`config.mk`:
```
export PLATFORM = ihp-sg13g2
export DESIGN_NAME = irq_conditioner_flat
export DESIGN_NICKNAME = d
export VERILOG_FILES = /design/src/rtl/irq_conditioner_if.sv /design/src/rtl/irq_conditioner.sv /design/src/flat_wrapper.sv
export SDC_FILE = /design/constraint.sdc
export NUM_CORES = 1
export LEC_CHECK = 0
export ABC_AREA = 1
export BUFFER_PORTS_ARGS = -buffer_cell sg13g2_buf_4
export CAP_MARGIN = 20
export CORE_MARGIN = 18
export CORE_UTILIZATION = 35
export DETAILED_ROUTE_END_ITERATION = 10
export SLEW_MARGIN = 10
export SYNTH_ARGS = -nofsm -noshare
export SYNTH_HDL_FRONTEND = slang
export SYNTH_SLANG_ARGS = --single-unit
export TNS_END_PERCENT = 30
```
`constraint.sdc`:
```
create_clock -name clk -period 0.9 [get_ports clk]
set_input_delay 0.18 -clock clk [delete_from_list [all_inputs] [get_ports clk]]
set_output_delay 0.18 -clock clk [all_outputs]
set_load 0.02 [all_outputs]
```
`src/rtl/irq_conditioner_if.sv`:
```
// rtl/irq_conditioner_if.sv - raw interrupt, configuration and pulse bundle for irq_conditioner
interface irq_conditioner_if #(
    parameter int HOLDOFF_W = 4
);
    logic [6:0]           raw_irq;
    logic                 mask_wr;
    logic [6:0]           mask_data;
    logic                 mode_wr;
    logic [6:0]           mode_data;
    logic [HOLDOFF_W-1:0] holdoff;
    logic                 ovr_clr;
    logic [6:0]           irq_out;
    logic [6:0]           pending;
    logic [6:0]           overrun;

    modport master (
        output raw_irq, mask_wr, mask_data, mode_wr, mode_data, holdoff, ovr_clr,
        input  irq_out, pending, overrun
    );

    modport slave (
        input  raw_irq, mask_wr, mask_data, mode_wr, mode_data, holdoff, ovr_clr,
        output irq_out, pending, overrun
    );
endinterface

```
`src/rtl/irq_conditioner.sv`:
```
// rtl/irq_conditioner.sv - synchronise, mask and space 7 interrupt lines into single-cycle pulses
module irq_conditioner #(
    parameter int HOLDOFF_W   = 4,
    parameter int SYNC_STAGES = 2
) (
    input  logic               clk,
    input  logic               rst,
    irq_conditioner_if.slave   bus
);
    localparam int N = 7;
    localparam logic [HOLDOFF_W-1:0] CNT_ONE = {{(HOLDOFF_W-1){1'b0}}, 1'b1};

    logic [N-1:0]         sync_q [SYNC_STAGES];
    logic [N-1:0]         prev_q;
    logic [N-1:0]         mask_q;
    logic [N-1:0]         mode_q;
    logic [N-1:0]         pend_q;
    logic [N-1:0]         ovr_q;
    logic [N-1:0]         irq_q;
    logic [HOLDOFF_W-1:0] cnt_q [N];

    logic [N-1:0]         s;
    logic [N-1:0]         ev;
    logic [N-1:0]         cnt_zero;
    logic [N-1:0]         em;
    logic [N-1:0]         ovr_set;
    logic [HOLDOFF_W-1:0] reload;

    assign s = sync_q[SYNC_STAGES-1];

    always_comb begin
        cnt_zero = '0;
        for (int i = 0; i < N; i++) begin
            cnt_zero[i] = (cnt_q[i] == '0);
        end
    end

    // Level lines see an event every cycle they are high; edge lines only on 0->1.
    assign ev      = mask_q & ((mode_q & s) | (~mode_q & s & ~prev_q));
    assign em      = mask_q & cnt_zero & (pend_q | ev);
    assign ovr_set = ~mode_q & ev & pend_q & ~em;
    assign reload  = (bus.holdoff == '0) ? '0 : bus.holdoff - CNT_ONE;

    always_ff @(posedge clk or negedge rst) begin
        if (!rst) begin
            for (int k = 0; k < SYNC_STAGES; k++) begin
                sync_q[k] <= '0;
            end
            prev_q <= '0;
            mask_q <= '0;
            mode_q <= '0;
            pend_q <= '0;
            ovr_q  <= '0;
            irq_q  <= '0;
            for (int i = 0; i < N; i++) begin
                cnt_q[i] <= '0;
            end
        end else begin
            sync_q[0] <= bus.raw_irq;
            for (int k = 1; k < SYNC_STAGES; k++) begin
                sync_q[k] <= sync_q[k-1];
            end
            prev_q <= s;
            if (bus.mask_wr) begin
                mask_q <= bus.mask_data;
            end
            if (bus.mode_wr) begin
                mode_q <= bus.mode_data;
            end
            irq_q  <= em;
            // A masked line has ev=0 and em=0, so its pending bit simply holds.
            pend_q <= (pend_q | ev) & ~em;
            ovr_q  <= ovr_set | (bus.ovr_clr ? '0 : ovr_q);
            for (int i = 0; i < N; i++) begin
                if (em[i]) begin
                    cnt_q[i] <= reload;
                end else if (!cnt_zero[i]) begin
                    cnt_q[i] <= cnt_q[i] - CNT_ONE;
                end
            end
        end
    end

    assign bus.irq_out = irq_q;
    assign bus.pending = pend_q;
    assign bus.overrun = ovr_q;
endmodule

```
`src/flat_wrapper.sv`:
```
// flat-port wrapper written by rule: the top's interface ports become plain ports
module irq_conditioner_flat 
#(
    parameter int HOLDOFF_W   = 4,
    parameter int SYNC_STAGES = 2
)
  (clk, rst, bus_raw_irq, bus_mask_wr, bus_mask_data, bus_mode_wr, bus_mode_data, bus_holdoff, bus_ovr_clr, bus_irq_out, bus_pending, bus_overrun);
  irq_conditioner_if #(.HOLDOFF_W(HOLDOFF_W)) bus_i ();
  input  logic clk;
  input  logic rst;
  input wire logic [$bits(bus_i.raw_irq)-1:0] bus_raw_irq;
  input wire logic [$bits(bus_i.mask_wr)-1:0] bus_mask_wr;
  input wire logic [$bits(bus_i.mask_data)-1:0] bus_mask_data;
  input wire logic [$bits(bus_i.mode_wr)-1:0] bus_mode_wr;
  input wire logic [$bits(bus_i.mode_data)-1:0] bus_mode_data;
  input wire logic [$bits(bus_i.holdoff)-1:0] bus_holdoff;
  input wire logic [$bits(bus_i.ovr_clr)-1:0] bus_ovr_clr;
  output wire logic [$bits(bus_i.irq_out)-1:0] bus_irq_out;
  output wire logic [$bits(bus_i.pending)-1:0] bus_pending;
  output wire logic [$bits(bus_i.overrun)-1:0] bus_overrun;
  assign bus_i.raw_irq = bus_raw_irq;
  assign bus_i.mask_wr = bus_mask_wr;
  assign bus_i.mask_data = bus_mask_data;
  assign bus_i.mode_wr = bus_mode_wr;
  assign bus_i.mode_data = bus_mode_data;
  assign bus_i.holdoff = bus_holdoff;
  assign bus_i.ovr_clr = bus_ovr_clr;
  assign bus_irq_out = bus_i.irq_out;
  assign bus_pending = bus_i.pending;
  assign bus_overrun = bus_i.overrun;
  irq_conditioner #(.HOLDOFF_W(HOLDOFF_W), .SYNC_STAGES(SYNC_STAGES)) u_core (.clk(clk), .rst(rst), .bus(bus_i));
endmodule
```
## Word level (Yosys, flattened, before mapping)

Cells that the tools add are included.
Widths: inputs -> output; s select.

- Flip-flop bits (word level): 84
- Input port bits: 30
- Output and inout port bits: 21
- Word-level logic and storage cells: 70

- Bitwise gates (word level): 16
- Reductions and logical operators: 8
- Add/subtract/negate cells: 8
- Equality and inequality tests: 7
- Mux-type cells: 16

Operators with widths:

| cell | number |
|---|---|
| $and 7x7->7 | 10 |
| $mux 4 | 15 |
| $logic_not 4->1 | 8 |
| $sub 4x1->4 const B | 8 |
| $not 7->7 | 3 |
| $or 7x7->7 | 3 |
| $ne 2x2->1 const B | 7 |
| $mux 7 | 1 |

## Longest topological paths before layout

Gate-level depths: netlist of the first run.

- Depth after elaboration: 10
- Depth in mapped cells: 8
- Gate-level depth less buffers: 8

## Least setup slack after synthesis of the first run

Ideal clock, no wire load.

- Kind: in2reg
- Start point: in bus_holdoff[1]
- End point: reg u_core.cnt_q[0] (netlist name)
- Cell stages on the path: 5
- Arrival time: 0.649 ns
- Data required time: 0.782 ns
- Path buffers: 0
- Setup time: 0.118 ns
- Setup slack: 0.134 ns
- Cells stage by stage: nor2_2 nand2_2 o21ai_1 nand2_1 nor2b_1

- Cells in the longest elaborated chain, start to end: 3

RTL lines:

| what | line | text |
|---|---|---|
| start: declaration | flat_wrapper.sv:16 | `input wire logic [$bits(bus_i.holdoff)-1:0] bus_holdoff;` |
| $logic_not 4->1 | irq_conditioner.sv:42 | `assign reload = (bus.holdoff == '0) ? '0 : bus.holdoff - CNT_ONE;` |
| $mux 4 | irq_conditioner.sv:42 |  |
| $mux 4 | irq_conditioner.sv:75 | `if (em[i]) begin` |
| end signal: indexed assignment | irq_conditioner.sv:76 | `cnt_q[i] <= reload;` |
| end signal: indexed assignment | irq_conditioner.sv:78 | `cnt_q[i] <= cnt_q[i] - CNT_ONE;` |
| end: declaration | irq_conditioner.sv:20 | `logic [HOLDOFF_W-1:0] cnt_q [N];` |

Every way passes these cells.
A chain may end at the register's enable or synchronous reset.

## Worst setup path in the final report of the first run

- Start point: reg u_core.cnt_q[12] (netlist name)
- End point: reg u_core.cnt_q[15] (netlist name)

- Cells in the longest elaborated chain, start to end: 4
- Elaborated cells on any way between the ends: 7
- Those cells by class: add/sub (1); eq/ne (1); mux (2); bitwise (2); reduce/logical (1)

RTL lines:

| what | line | text |
|---|---|---|
| $logic_not 4->1 (*) | irq_conditioner.sv:34 | `cnt_zero[i] = (cnt_q[i] == '0);` |
| $and 7x7->7 (*) (2 in series) | irq_conditioner.sv:40 | `assign em = mask_q & cnt_zero & (pend_q \| ev);` |
| via u_core.em[3] | irq_conditioner.sv:25 | `logic [N-1:0] em;` |
| $ne 2x2->1 (no line) or $mux 4 (tied branches) | n/a |  |

The timed path passes the listed nets; every way through them passes the cells marked *. The select of a mux whose other input is x is not followed.

==> results of run 1 <==
## worst reg2reg max path, stage by stage (launching register included)
cell	delay (ns)
sg13g2_dfrbpq_2	0.20
sg13g2_nor2_2	0.08
sg13g2_nand2_2	0.07
sg13g2_nor2_2	0.09
sg13g2_buf_2	0.10
sg13g2_nor2b_2	0.12
sg13g2_nand2_1	0.06
sg13g2_nand2_1	0.04
## state kept, by name, summed over array words and instances, names as in the netlist
register / count
u_core.bus.irq_out: 7
u_core.bus.overrun: 7
u_core.sync_q: 7
u_core.bus.pending: 7
u_core.mask_q: 7
u_core.prev_q: 7
u_core.mode_q: 7
u_core.s: 7
u_core.cnt_q: 28
## logic make-up after synthesis
group / count (synthesis) / synth area share, %
simple gates: 208 / 26.1
flops: 84 / 63.7
buf+inv: 40 / 3.43
xor+xnor: 15 / 3.37
compound gates: 10 / 1.40
mux: 7 / 1.97
## routing by layer
metal,GRT usage [%],vias to the layer above,part of all wire (%)
Metal1,-,1439,-
Metal2,12.9,1145,54
Metal3,8.59,31,44
Metal4,0,0,2.0
Metal5,0,-,0
## area by class of cell
| cell class | count | area share (%) |
|---|---|---|
| Multi-Input combinational cell | 240 | 26.0 |
| Inverter | 38 | 2.47 |
| Sequential cell | 84 | 49.4 |
| Clock buffer | 17 | 4.68 |
| Clock inverter | 12 | 0.780 |
| Timing Repair Buffer | 107 | 16.7 |
## per-stage QoR
stage / cells / hold WS, ns
after floorplan: 364 / 0.184
after global placement: 440 / 0.184
after detailed placement: 440 / 0.184
after CTS: 480 / 0.00214
after global routing: 498 / 0.00236
final: 498 / 0.0297
## worst paths after layout
check | from | to | slack (ns) | cells after the start
hold / removal | bus_mode_wr | u_core.mode_q[6]$_DFFE_PN0P_ | 0.03 | 2
setup reg to reg | u_core.cnt_q[12]$_DFFE_PN0P_ | u_core.cnt_q[15]$_DFFE_PN0P_ | 0.03 | 7
setup / recovery | u_core.cnt_q[12]$_DFFE_PN0P_ | u_core.cnt_q[15]$_DFFE_PN0P_ | 0.03 | 7
max in group asynchronous | rst | u_core.mode_q[1]$_DFFE_PN0P_ | 0.56 | 3
min in group asynchronous | rst | u_core.sync_q[12]$_DFF_PN0_ | 0.07 | 1
hold reg to reg | u_core.sync_q[7]$_DFF_PN0_ | u_core.s[0]$_DFF_PN0_ | 0.19 | 0
## layout by cell type, fill, tap and decap left out, types with 7 or more instances in the layout
master / count
sg13g2_nor2b_2: 7
sg13g2_buf_1: 27
sg13g2_inv_1: 50
sg13g2_dlygate4sd3_1: 15
sg13g2_mux2_1: 7
sg13g2_buf_8: 21
sg13g2_nand2_2: 16
sg13g2_dfrbpq_2: 12
sg13g2_nor2_1: 15
sg13g2_dfrbpq_1: 72
sg13g2_nor2_2: 15
sg13g2_nand2_1: 111
sg13g2_nor3_1: 8
sg13g2_nand3_1: 7
sg13g2_nor2b_1: 29
sg13g2_xnor2_1: 15
sg13g2_o21ai_1: 9
sg13g2_buf_4: 56
## power breakdown
group / internal [mW] / total [mW] / switching [mW]
sequential: 6.32 / 6.65 / 0.330
clock: 1.38 / 2.36 / 0.975
combinational: 1.39 / 2.74 / 1.35
total: 9.09 / 11.7 / 2.66
## what timing repair did
action | 4_1_cts | 5_1_grt
endpoints found under the hold margin | 11 | 4
setup endpoints to repair | 0 | 33
setup buffers | 0 | 14
resized for setup | 0 | 28
hold buffers | 11 | 4
==> results.sh, run 1 <==
export IMPL_fin_skew_ns=0.00203
export IMPL_post_route_min_period_ns=0.865
export IMPL_dr_pass1_iters=4
export IMPL_postSynthCellCount=364
export IMPL_number_of_buffers_created_by_cts=17
export IMPL_synth_area_leaders="sg13g2_dfrbpq_1, sg13g2_nand2_1, sg13g2_nor2b_1"
export IMPL_setup_worst_path_class="flop to flop"
export IMPL_preCtsSetupSlack_ns=-0.0369
export IMPL_io_pins=51
export IMPL_synth_ff_type="sg13g2_dfrbpq_1"
export IMPL_yosys_top_cells_count="sg13g2_nand2_1, sg13g2_dfrbpq_1, sg13g2_inv_1"
export IMPL_ir_worst_vdd_v=0.0390
export IMPL_area_occupied_by_multi_input_gates_um2=2180
export IMPL_cts_tree="built"
export IMPL_routed_wl_metal4_um=218
export IMPL_cp_capture_type="flop"
export IMPL_critPathMaxFanout=3
export IMPL_proportion_of_layout_cells_with_a_drive_suffix_above_1_pct=26.5
export IMPL_port_buffers=50
export IMPL_maxCapViolations=0
export IMPL_first_pass_grt_wire_length_um=16900
export IMPL_hold_class="input port to flop"
export IMPL_synth_top_cell_by_area="sg13g2_dfrbpq_1"
export IMPL_global_route_usage_total_pct=5.26
export IMPL_yosys_cell_count_top_type="sg13g2_nand2_1"
export IMPL_setup_viol=0
export IMPL_critical_path_cell_list="nor2_2 > nand2_2 > nor2_2 > buf_2 > nor2b_2 > nand2_1 > nand2_1"
export IMPL_cts_htree_levels=4
export IMPL_average_instance_area_after_synthesis_um2=17.7
export IMPL_timing_final_crit_share_pct=96.1
export IMPL_synthDistinctLibCells=15
export IMPL_final_antenna_net_count=0
export IMPL_antennaDiodeCount=0
export IMPL_timing_critical_path_arrival_ns=1.09
export IMPL_number_of_hold_violations_in_the_final_report=0
export IMPL_finish_net_count=518
export IMPL_synth_nets=394
export IMPL_coreArea_um2=17900
export IMPL_ff_latch_area_um2=4140
export IMPL_clk_transition_reported_paths_ns=0.03
export IMPL_metal2_wire_length_um=5760
export IMPL_clock_root_buffer="sg13g2_buf_4"
export IMPL_rsz0062_at_grt="true"
export IMPL_worst_slew_pin_slew_ns=0.395
export IMPL_fmaxAchievable_ghz=1.16
export IMPL_grt_max_degree=17
export IMPL_wl_per_cell_um=21.5
export IMPL_fin_area_um2=8380
export IMPL_final_core_utilization_pct=46.8
export IMPL_clk_path_buf_depth=2
export IMPL_run_status="finished with violations"
export IMPL_critPathRequiredTime_ns=1.12
export IMPL_via_density_per_instance=5.25
export IMPL_routed_wl_metal3_um=4710
export IMPL_num_tap_cells=0
export IMPL_place_area_um2=7500
export IMPL_fp_dieW_um=172
export IMPL_fanout_violations=1
export IMPL_place_hpwl_um=7780
export IMPL_core_rowCount=35
export IMPL_global_route_overflow_total=0
export IMPL_fin_total_pwr_mw=11.7
export IMPL_start_util_pct=36.1
export IMPL_tritoncts_num_sinks=84
export IMPL_first_global_vias=2720
export IMPL_fin_ws_ns=0.0347
export IMPL_cp_buffers_inverters=1
export IMPL_yosys_warnings=1
export IMPL_violations="max-fanout violations"
export IMPL_detailroute_via_count=2615
export IMPL_clock_latency_ns=0.34
export IMPL_die_y_um=172
export IMPL_power_density_nw_per_um2=1400
export IMPL_finalMaxSlewViolations=0
export IMPL_drt_total_wl_um=10700
export IMPL_synth_ff_latch_count=84
export IMPL_die_area_um2=29500
export IMPL_timing_critical_path_slowest_stage_cell="sg13g2_dfrbpq_2"
export IMPL_maxSlewHeadroom_pct=84.2
export IMPL_antenna_found_initial=0
export IMPL_detail_route_iter0_violations=167
export IMPL_post_route_drc_count=0
export IMPL_synth_cell_area_um2=6460
export IMPL_tns_ns=0
export IMPL_power_leakage_nw=654
export IMPL_crit_family="simple AND/OR/NAND/NOR gates"
export IMPL_synth_largest_type_area_fraction_pct=63.7
export IMPL_startpoint_type="flop"
export IMPL_place_gp_congestion=0.498
export IMPL_register_area_share_after_synthesis_pct=63.7
export IMPL_n_fill_cell=1044
export IMPL_max_stage_delay_ns=0.20
export IMPL_areaGrowthSynthToFinish_pct=29.8
Note: power is estimated with default switching activity, not from simulation.
==> run 2: changes to the inputs <==
--- a/config.mk
+++ b/config.mk
@@ -6,11 +6,11 @@
 export NUM_CORES = 1
 export LEC_CHECK = 0
 export ABC_AREA = 1
-export BUFFER_PORTS_ARGS = -buffer_cell sg13g2_buf_4
 export CAP_MARGIN = 20
 export CORE_MARGIN = 18
 export CORE_UTILIZATION = 35
 export DETAILED_ROUTE_END_ITERATION = 10
+export DONT_BUFFER_PORTS = 1
 export SLEW_MARGIN = 10
 export SYNTH_ARGS = -nofsm -noshare
 export SYNTH_HDL_FRONTEND = slang
==> run 2 against run 1 <==
  * The flow finishes with violations (negative hold slack, max-fanout violations)
  * Sequential power grew 1%
  * Sequential cell count did not move
  * Core utilization shrank 4.0 points
  * Worst setup slack better by 0.0013 ns
  * First-iteration DRC count is 51% lower
  * Die area is the same
  * Design area is 8.6% lower
==> results.sh, run 2 (synthesis gave the netlist of run 1 again) <==
export IMPL_run_status="finished with violations"
export IMPL_violations="negative hold slack, max-fanout violations"
export IMPL_detail_route_iter0_violations=81
export IMPL_grt_busiest_layer="Metal2"
export IMPL_placed_cells_incl_taps=376
export IMPL_fin_area_um2=7660
export IMPL_worst_slew_pin_slew_ns=0.387
export IMPL_final_cell_mix="sg13g2_nand2_1, sg13g2_dfrbpq_1, sg13g2_inv_1, sg13g2_dlygate4sd3_1, sg13g2_nor2b_1"
export IMPL_place_area_um2=6570
export IMPL_wl_per_cell_um=23.9
export IMPL_first_global_vias=2498
export IMPL_via_density_per_instance=5.51
export IMPL_drt_total_wl_um=10600
export IMPL_clock_latency_ns=0.34
export IMPL_grt_max_degree=85
export IMPL_cts_tree="built"
export IMPL_place_hpwl_um=6840
export IMPL_tns_ns=0
export IMPL_fin_ws_ns=0.0360
export IMPL_critPathRequiredTime_ns=1.12
export IMPL_rsz0062_at_grt="true"
export IMPL_startpoint_type="flop"
export IMPL_setup_viol=0
export IMPL_global_route_overflow_total=0
export IMPL_dr_pass1_iters=4
export IMPL_tritoncts_num_sinks=84
export IMPL_port_buffers=0
export IMPL_areaGrowthSynthToFinish_pct=18.7
export IMPL_metal3_usage_pct=8.53
export IMPL_start_util_pct=36.1
export IMPL_final_antenna_net_count=0
export IMPL_fp_dieW_um=172
export IMPL_power_leakage_nw=686
export IMPL_clk_transition_reported_paths_ns=0.04
export IMPL_post_route_drc_count=0
export IMPL_preCtsSetupSlack_ns=0.0244
export IMPL_die_area_um2=29500
export IMPL_detailroute_via_count=2442
export IMPL_fmaxAchievable_ghz=1.16
export IMPL_clk_path_buf_depth=2
export IMPL_cp_capture_type="flop"
export IMPL_stdcell_count=443
export IMPL_layout_commonest_cell="sg13g2_nand2_1"
export IMPL_largest_register_ff_count=28
export IMPL_critPathMaxFanout=4
export IMPL_fin_skew_ns=0.00437
export IMPL_core_rowCount=35
export IMPL_power_density_nw_per_um2=1480
export IMPL_io_pins=51
export IMPL_maxSlewHeadroom_pct=84.6
export IMPL_hold_class="input port to asynchronous set/reset pin"
export IMPL_antennaDiodeCount=0
export IMPL_number_of_hold_violations_in_the_final_report=70
export IMPL_fanout_violations=2
export IMPL_clock_root_buffer="sg13g2_buf_4"
export IMPL_fin_total_pwr_mw=11.4
export IMPL_r2r_slack_ns=0.04
export IMPL_ir_worst_vdd_v=0.0154
export IMPL_finalMaxSlewViolations=0
export IMPL_timing_final_crit_share_pct=96.0
export IMPL_final_core_utilization_pct=42.8
export IMPL_antenna_found_initial=0
export IMPL_holdWs_ns=-0.0516
export IMPL_number_of_buffers_created_by_cts=17
export IMPL_reg2regPathDepth=6
export IMPL_setup_worst_path_class="flop to flop"
export IMPL_num_tap_cells=0
export IMPL_finish_net_count=463
export IMPL_coreArea_um2=17900
export IMPL_metal4_track_demand_over_resource_in_global_routing_pct=0
export IMPL_cts_htree_levels=4
export IMPL_first_pass_grt_wire_length_um=15900
export IMPL_post_route_min_period_ns=0.864
export IMPL_n_fill_cell=1084
export IMPL_global_route_usage_total_pct=4.99
export IMPL_grt_metal2_usage_pct=11.8
export IMPL_register_ranked_first_by_flip_flop_count="u_core.cnt_q"
export IMPL_timing_critical_path_arrival_ns=1.09
export IMPL_proportion_of_layout_cells_with_a_drive_suffix_above_1_pct=16.9
export IMPL_place_gp_congestion=0.489
export IMPL_die_y_um=172
export IMPL_maxCapViolations=0
-- run 2: cell count changes in the layout (fill, tap and decap cells not counted), sizes merged --
| cell | delta |
|---|---|
| dlygate4sd3 | +15 |
| buf | -70 |
-- run 2: layer usage --
metal	vias to the layer above	share of wire [%]	wire [um]
Metal5	-	0	0
Metal4	0	1.2	124
Metal3	18	45	4800
Metal2	1093	53	5640
Metal1	1331	-	-
-- run 2: path summary, 6_finish.rpt --
kind / to / startpoint
setup / recovery: u_core.cnt_q[1]$_DFFE_PN0P_ / u_core.cnt_q[1]$_DFFE_PN0P_
setup reg to reg: u_core.cnt_q[1]$_DFFE_PN0P_ / u_core.cnt_q[1]$_DFFE_PN0P_
max in group asynchronous: u_core.s[4]$_DFF_PN0_ / rst
min in group clk: u_core.bus.overrun[1]$_DFF_PN0_ / bus_ovr_clr
hold reg to reg: u_core.s[6]$_DFF_PN0_ / u_core.sync_q[13]$_DFF_PN0_
hold / removal: u_core.sync_q[10]$_DFF_PN0_ / rst
-- run 2: report_power, final --
group,internal (mW),switching [mW]
logic,1.10,1.18
registers,6.31,0.411
clock network,1.38,0.979
-- run 2: cell type report --
type                            count  area [um2]  share of cell area [%]
Sequential cell                    84        4130                    53.9
Clock inverter                     12        65.3                   0.852
Timing Repair Buffer               52         677                    8.83
Inverter                           38         207                    2.70
Multi-Input combinational cell    240        2190                    28.6
Clock buffer                       17         392                    5.11
-- run 2: repair_timing --
item,in CTS,in global routing
endpoints found under the setup margin,0,31
hold buffers,29,1
endpoints found under the hold margin,51,14
setup buffers,0,6
resized for setup,0,31
-- run 2: worst max-delay path: stages (launching register included) --
cell and delay [ns]:
sg13g2_dfrbpq_1 0.20, sg13g2_nor2_2 0.09, sg13g2_nand2_2 0.07, sg13g2_nor2_2 0.12, sg13g2_nand3_1 0.14, sg13g2_nor2b_1 0.09
sg13g2_nor2_1 0.05
==> run 3: changes to the inputs <==
==> constraint.sdc (replaced) <==
create_clock -name clk -period 1 [get_ports clk]
set_input_delay 0.2 -clock clk [delete_from_list [all_inputs] [get_ports clk]]
set_output_delay 0.2 -clock clk [all_outputs]
set_load 0.02 [all_outputs]
==> run 3 against run 2 <==
  * The flow still finishes with violations (negative hold slack, max-fanout violations)
  * Hold slack improved by 0.035 ns
  * Largest cell class unchanged
  * Critical path depth did not move
  * Clock skew is 0.00062 ns lower
  * Combinational power down 23%
  * Global-route usage decreased by 0.16 points
  * Design area decreased by 2.2%
  * First-iteration DRC count grew 54%
  * Via count is 5.7% lower
  * Wire length decreased by 2.9%
  * Clock power fell by 11%
  * Worst setup slack improved by 0.084 ns
  * Die area is the same
==> results.sh, run 3 (synthesis gave the netlist of run 1 again) <==
export IMPL_place_hpwl_um=6660
export IMPL_largest_register_ff_count=28
export IMPL_proportion_of_layout_cells_with_a_drive_suffix_above_1_pct=9.74
export IMPL_timing_final_crit_share_pct=88.0
export IMPL_start_util_pct=36.1
export IMPL_grt_max_degree=72
export IMPL_die_area_um2=29500
export IMPL_cts_repair_resize_count=0
export IMPL_finish_net_count=451
export IMPL_n_fill_cell=1078
export IMPL_startpoint_type="flop"
export IMPL_tns_ns=0
export IMPL_reg2regPathDepth=6
export IMPL_fin_skew_ns=0.00375
export IMPL_maxCapViolations=0
export IMPL_core_rowCount=35
export IMPL_first_pass_grt_wire_length_um=15400
export IMPL_cts_htree_levels=4
export IMPL_io_pins=51
export IMPL_port_buffers=0
export IMPL_coreArea_um2=17900
export IMPL_setup_viol=0
export IMPL_place_gp_congestion=0.488
export IMPL_antenna_found_initial=0
export IMPL_area_occupied_by_multi_input_gates_um2=2120
export IMPL_ff_latch_area_um2=4120
export IMPL_timing_critical_path_arrival_ns=1.10
export IMPL_fp_dieW_um=172
export IMPL_ir_worst_vdd_v=0.0156
export IMPL_fmaxAchievable_ghz=1.14
export IMPL_num_tap_cells=0
export IMPL_die_y_um=172
export IMPL_critPathMaxFanout=4
export IMPL_critPathRequiredTime_ns=1.22
export IMPL_wl_per_cell_um=23.8
export IMPL_power_leakage_nw=697
export IMPL_rsz0062_at_grt="false"
export IMPL_worst_slew_pin_slew_ns=0.357
export IMPL_tritoncts_num_sinks=84
export IMPL_areaGrowthSynthToFinish_pct=16.0
export IMPL_hold_class="input port to asynchronous set/reset pin"
export IMPL_detailroute_via_count=2304
export IMPL_cp_capture_type="flop"
export IMPL_layout_commonest_cell="sg13g2_nand2_1"
export IMPL_final_core_utilization_pct=41.8
export IMPL_setup_worst_path_class="flop to flop"
export IMPL_post_route_min_period_ns=0.880
export IMPL_clock_latency_ns=0.33
export IMPL_cts_tree="built"
export IMPL_power_density_nw_per_um2=1330
export IMPL_global_route_usage_total_pct=4.84
export IMPL_number_of_hold_violations_in_the_final_report=16
export IMPL_holdWs_ns=-0.0165
export IMPL_global_route_overflow_total=0
export IMPL_register_ranked_first_by_flip_flop_count="u_core.cnt_q"
export IMPL_fanout_violations=1
export IMPL_run_status="finished with violations"
export IMPL_number_of_buffers_created_by_cts=17
export IMPL_clock_root_buffer="sg13g2_buf_4"
export IMPL_clk_path_buf_depth=2
export IMPL_via_density_per_instance=5.35
export IMPL_dr_pass1_iters=4
export IMPL_final_antenna_net_count=0
export IMPL_finalMaxSlewViolations=0
export IMPL_clk_transition_reported_paths_ns=0.04
export IMPL_drt_total_wl_um=10300
export IMPL_violations="negative hold slack, max-fanout violations"
export IMPL_post_route_drc_count=0
export IMPL_first_global_vias=2422
export IMPL_antennaDiodeCount=0
export IMPL_final_cell_mix="sg13g2_nand2_1, sg13g2_dfrbpq_1, sg13g2_inv_1, sg13g2_dlygate4sd3_1, sg13g2_nor2b_1"
export IMPL_maxSlewHeadroom_pct=85.8
export IMPL_detail_route_iter0_violations=125
export IMPL_r2r_slack_ns=0.12
[run 3: final cells by class]
type | instances | area share (%)
timing repair buffer | 40 | 7.87
clock inverter | 12 | 0.872
clock buffer | 17 | 5.23
inverter | 38 | 2.76
multi-input combinational | 240 | 28.3
sequential | 84 | 54.9
[run 3: routing by layer]
metal	part of all wire, %	routed length (um)	vias up	track usage, %
Metal2	53	5460	974	11.8
Metal5	0.049	5	-	0
Metal3	45	4660	20	7.98
Metal1	-	-	1308	-
Metal4	1.3	132	2	0
[run 3: power breakdown]
| group | switching (mW) | internal [mW] |
|---|---|---|
| Sequential | 0.454 | 5.66 |
| Combinational | 0.875 | 0.873 |
| Clock | 0.872 | 1.24 |
| Total | 2.20 | 7.77 |
[run 3: path summary, 6_finish.rpt]
| kind | startpoint | end |
|---|---|---|
| setup reg to reg | u_core.cnt_q[4]$_DFFE_PN0P_ | u_core.cnt_q[6]$_DFFE_PN0P_ |
| max in group asynchronous | rst | u_core.prev_q[3]$_DFF_PN0_ |
| setup / recovery | u_core.cnt_q[4]$_DFFE_PN0P_ | u_core.cnt_q[6]$_DFFE_PN0P_ |
| min in group clk | bus_holdoff[3] | u_core.cnt_q[19]$_DFFE_PN0P_ |
| hold reg to reg | u_core.sync_q[9]$_DFF_PN0_ | u_core.s[2]$_DFF_PN0_ |
| hold / removal | rst | u_core.cnt_q[10]$_DFFE_PN0P_ |
[run 3: per-stage QoR]
| stage | power [mW] | hold WS (ns) | setup slack [ns] | cells | cell area (um2) |
|---|---|---|---|---|---|
| floorplan | 7.46 | 0.184 | 0.214 | 364 | 6460 |
| global placement | 7.76 | 0.185 | 0.0733 | 366 | 6470 |
| detailed placement | 7.80 | 0.184 | 0.0452 | 366 | 6470 |
| CTS | 10.0 | 0.000979 | 0.116 | 422 | 7370 |
| global route | 10.5 | 0.000239 | 0.00200 | 431 | 7490 |
| finish | 9.97 | -0.0165 | 0.120 | 431 | 7490 |
[run 3: timing repair]
action | in CTS | in global routing
setup buffers | 0 | 1
setup endpoints to repair | 0 | 1
hold buffers | 27 | 5
endpoints found under the hold margin | 30 | 6
[run 3: worst max-delay path: stages, from the launching register on]
cell and delay, ns:
sg13g2_dfrbpq_1 0.20, sg13g2_nor2_2 0.08, sg13g2_nand2_1 0.09, sg13g2_nor2_2 0.11, sg13g2_nand3_1 0.16, sg13g2_nor2b_1 0.08, sg13g2_nor2_1 0.05
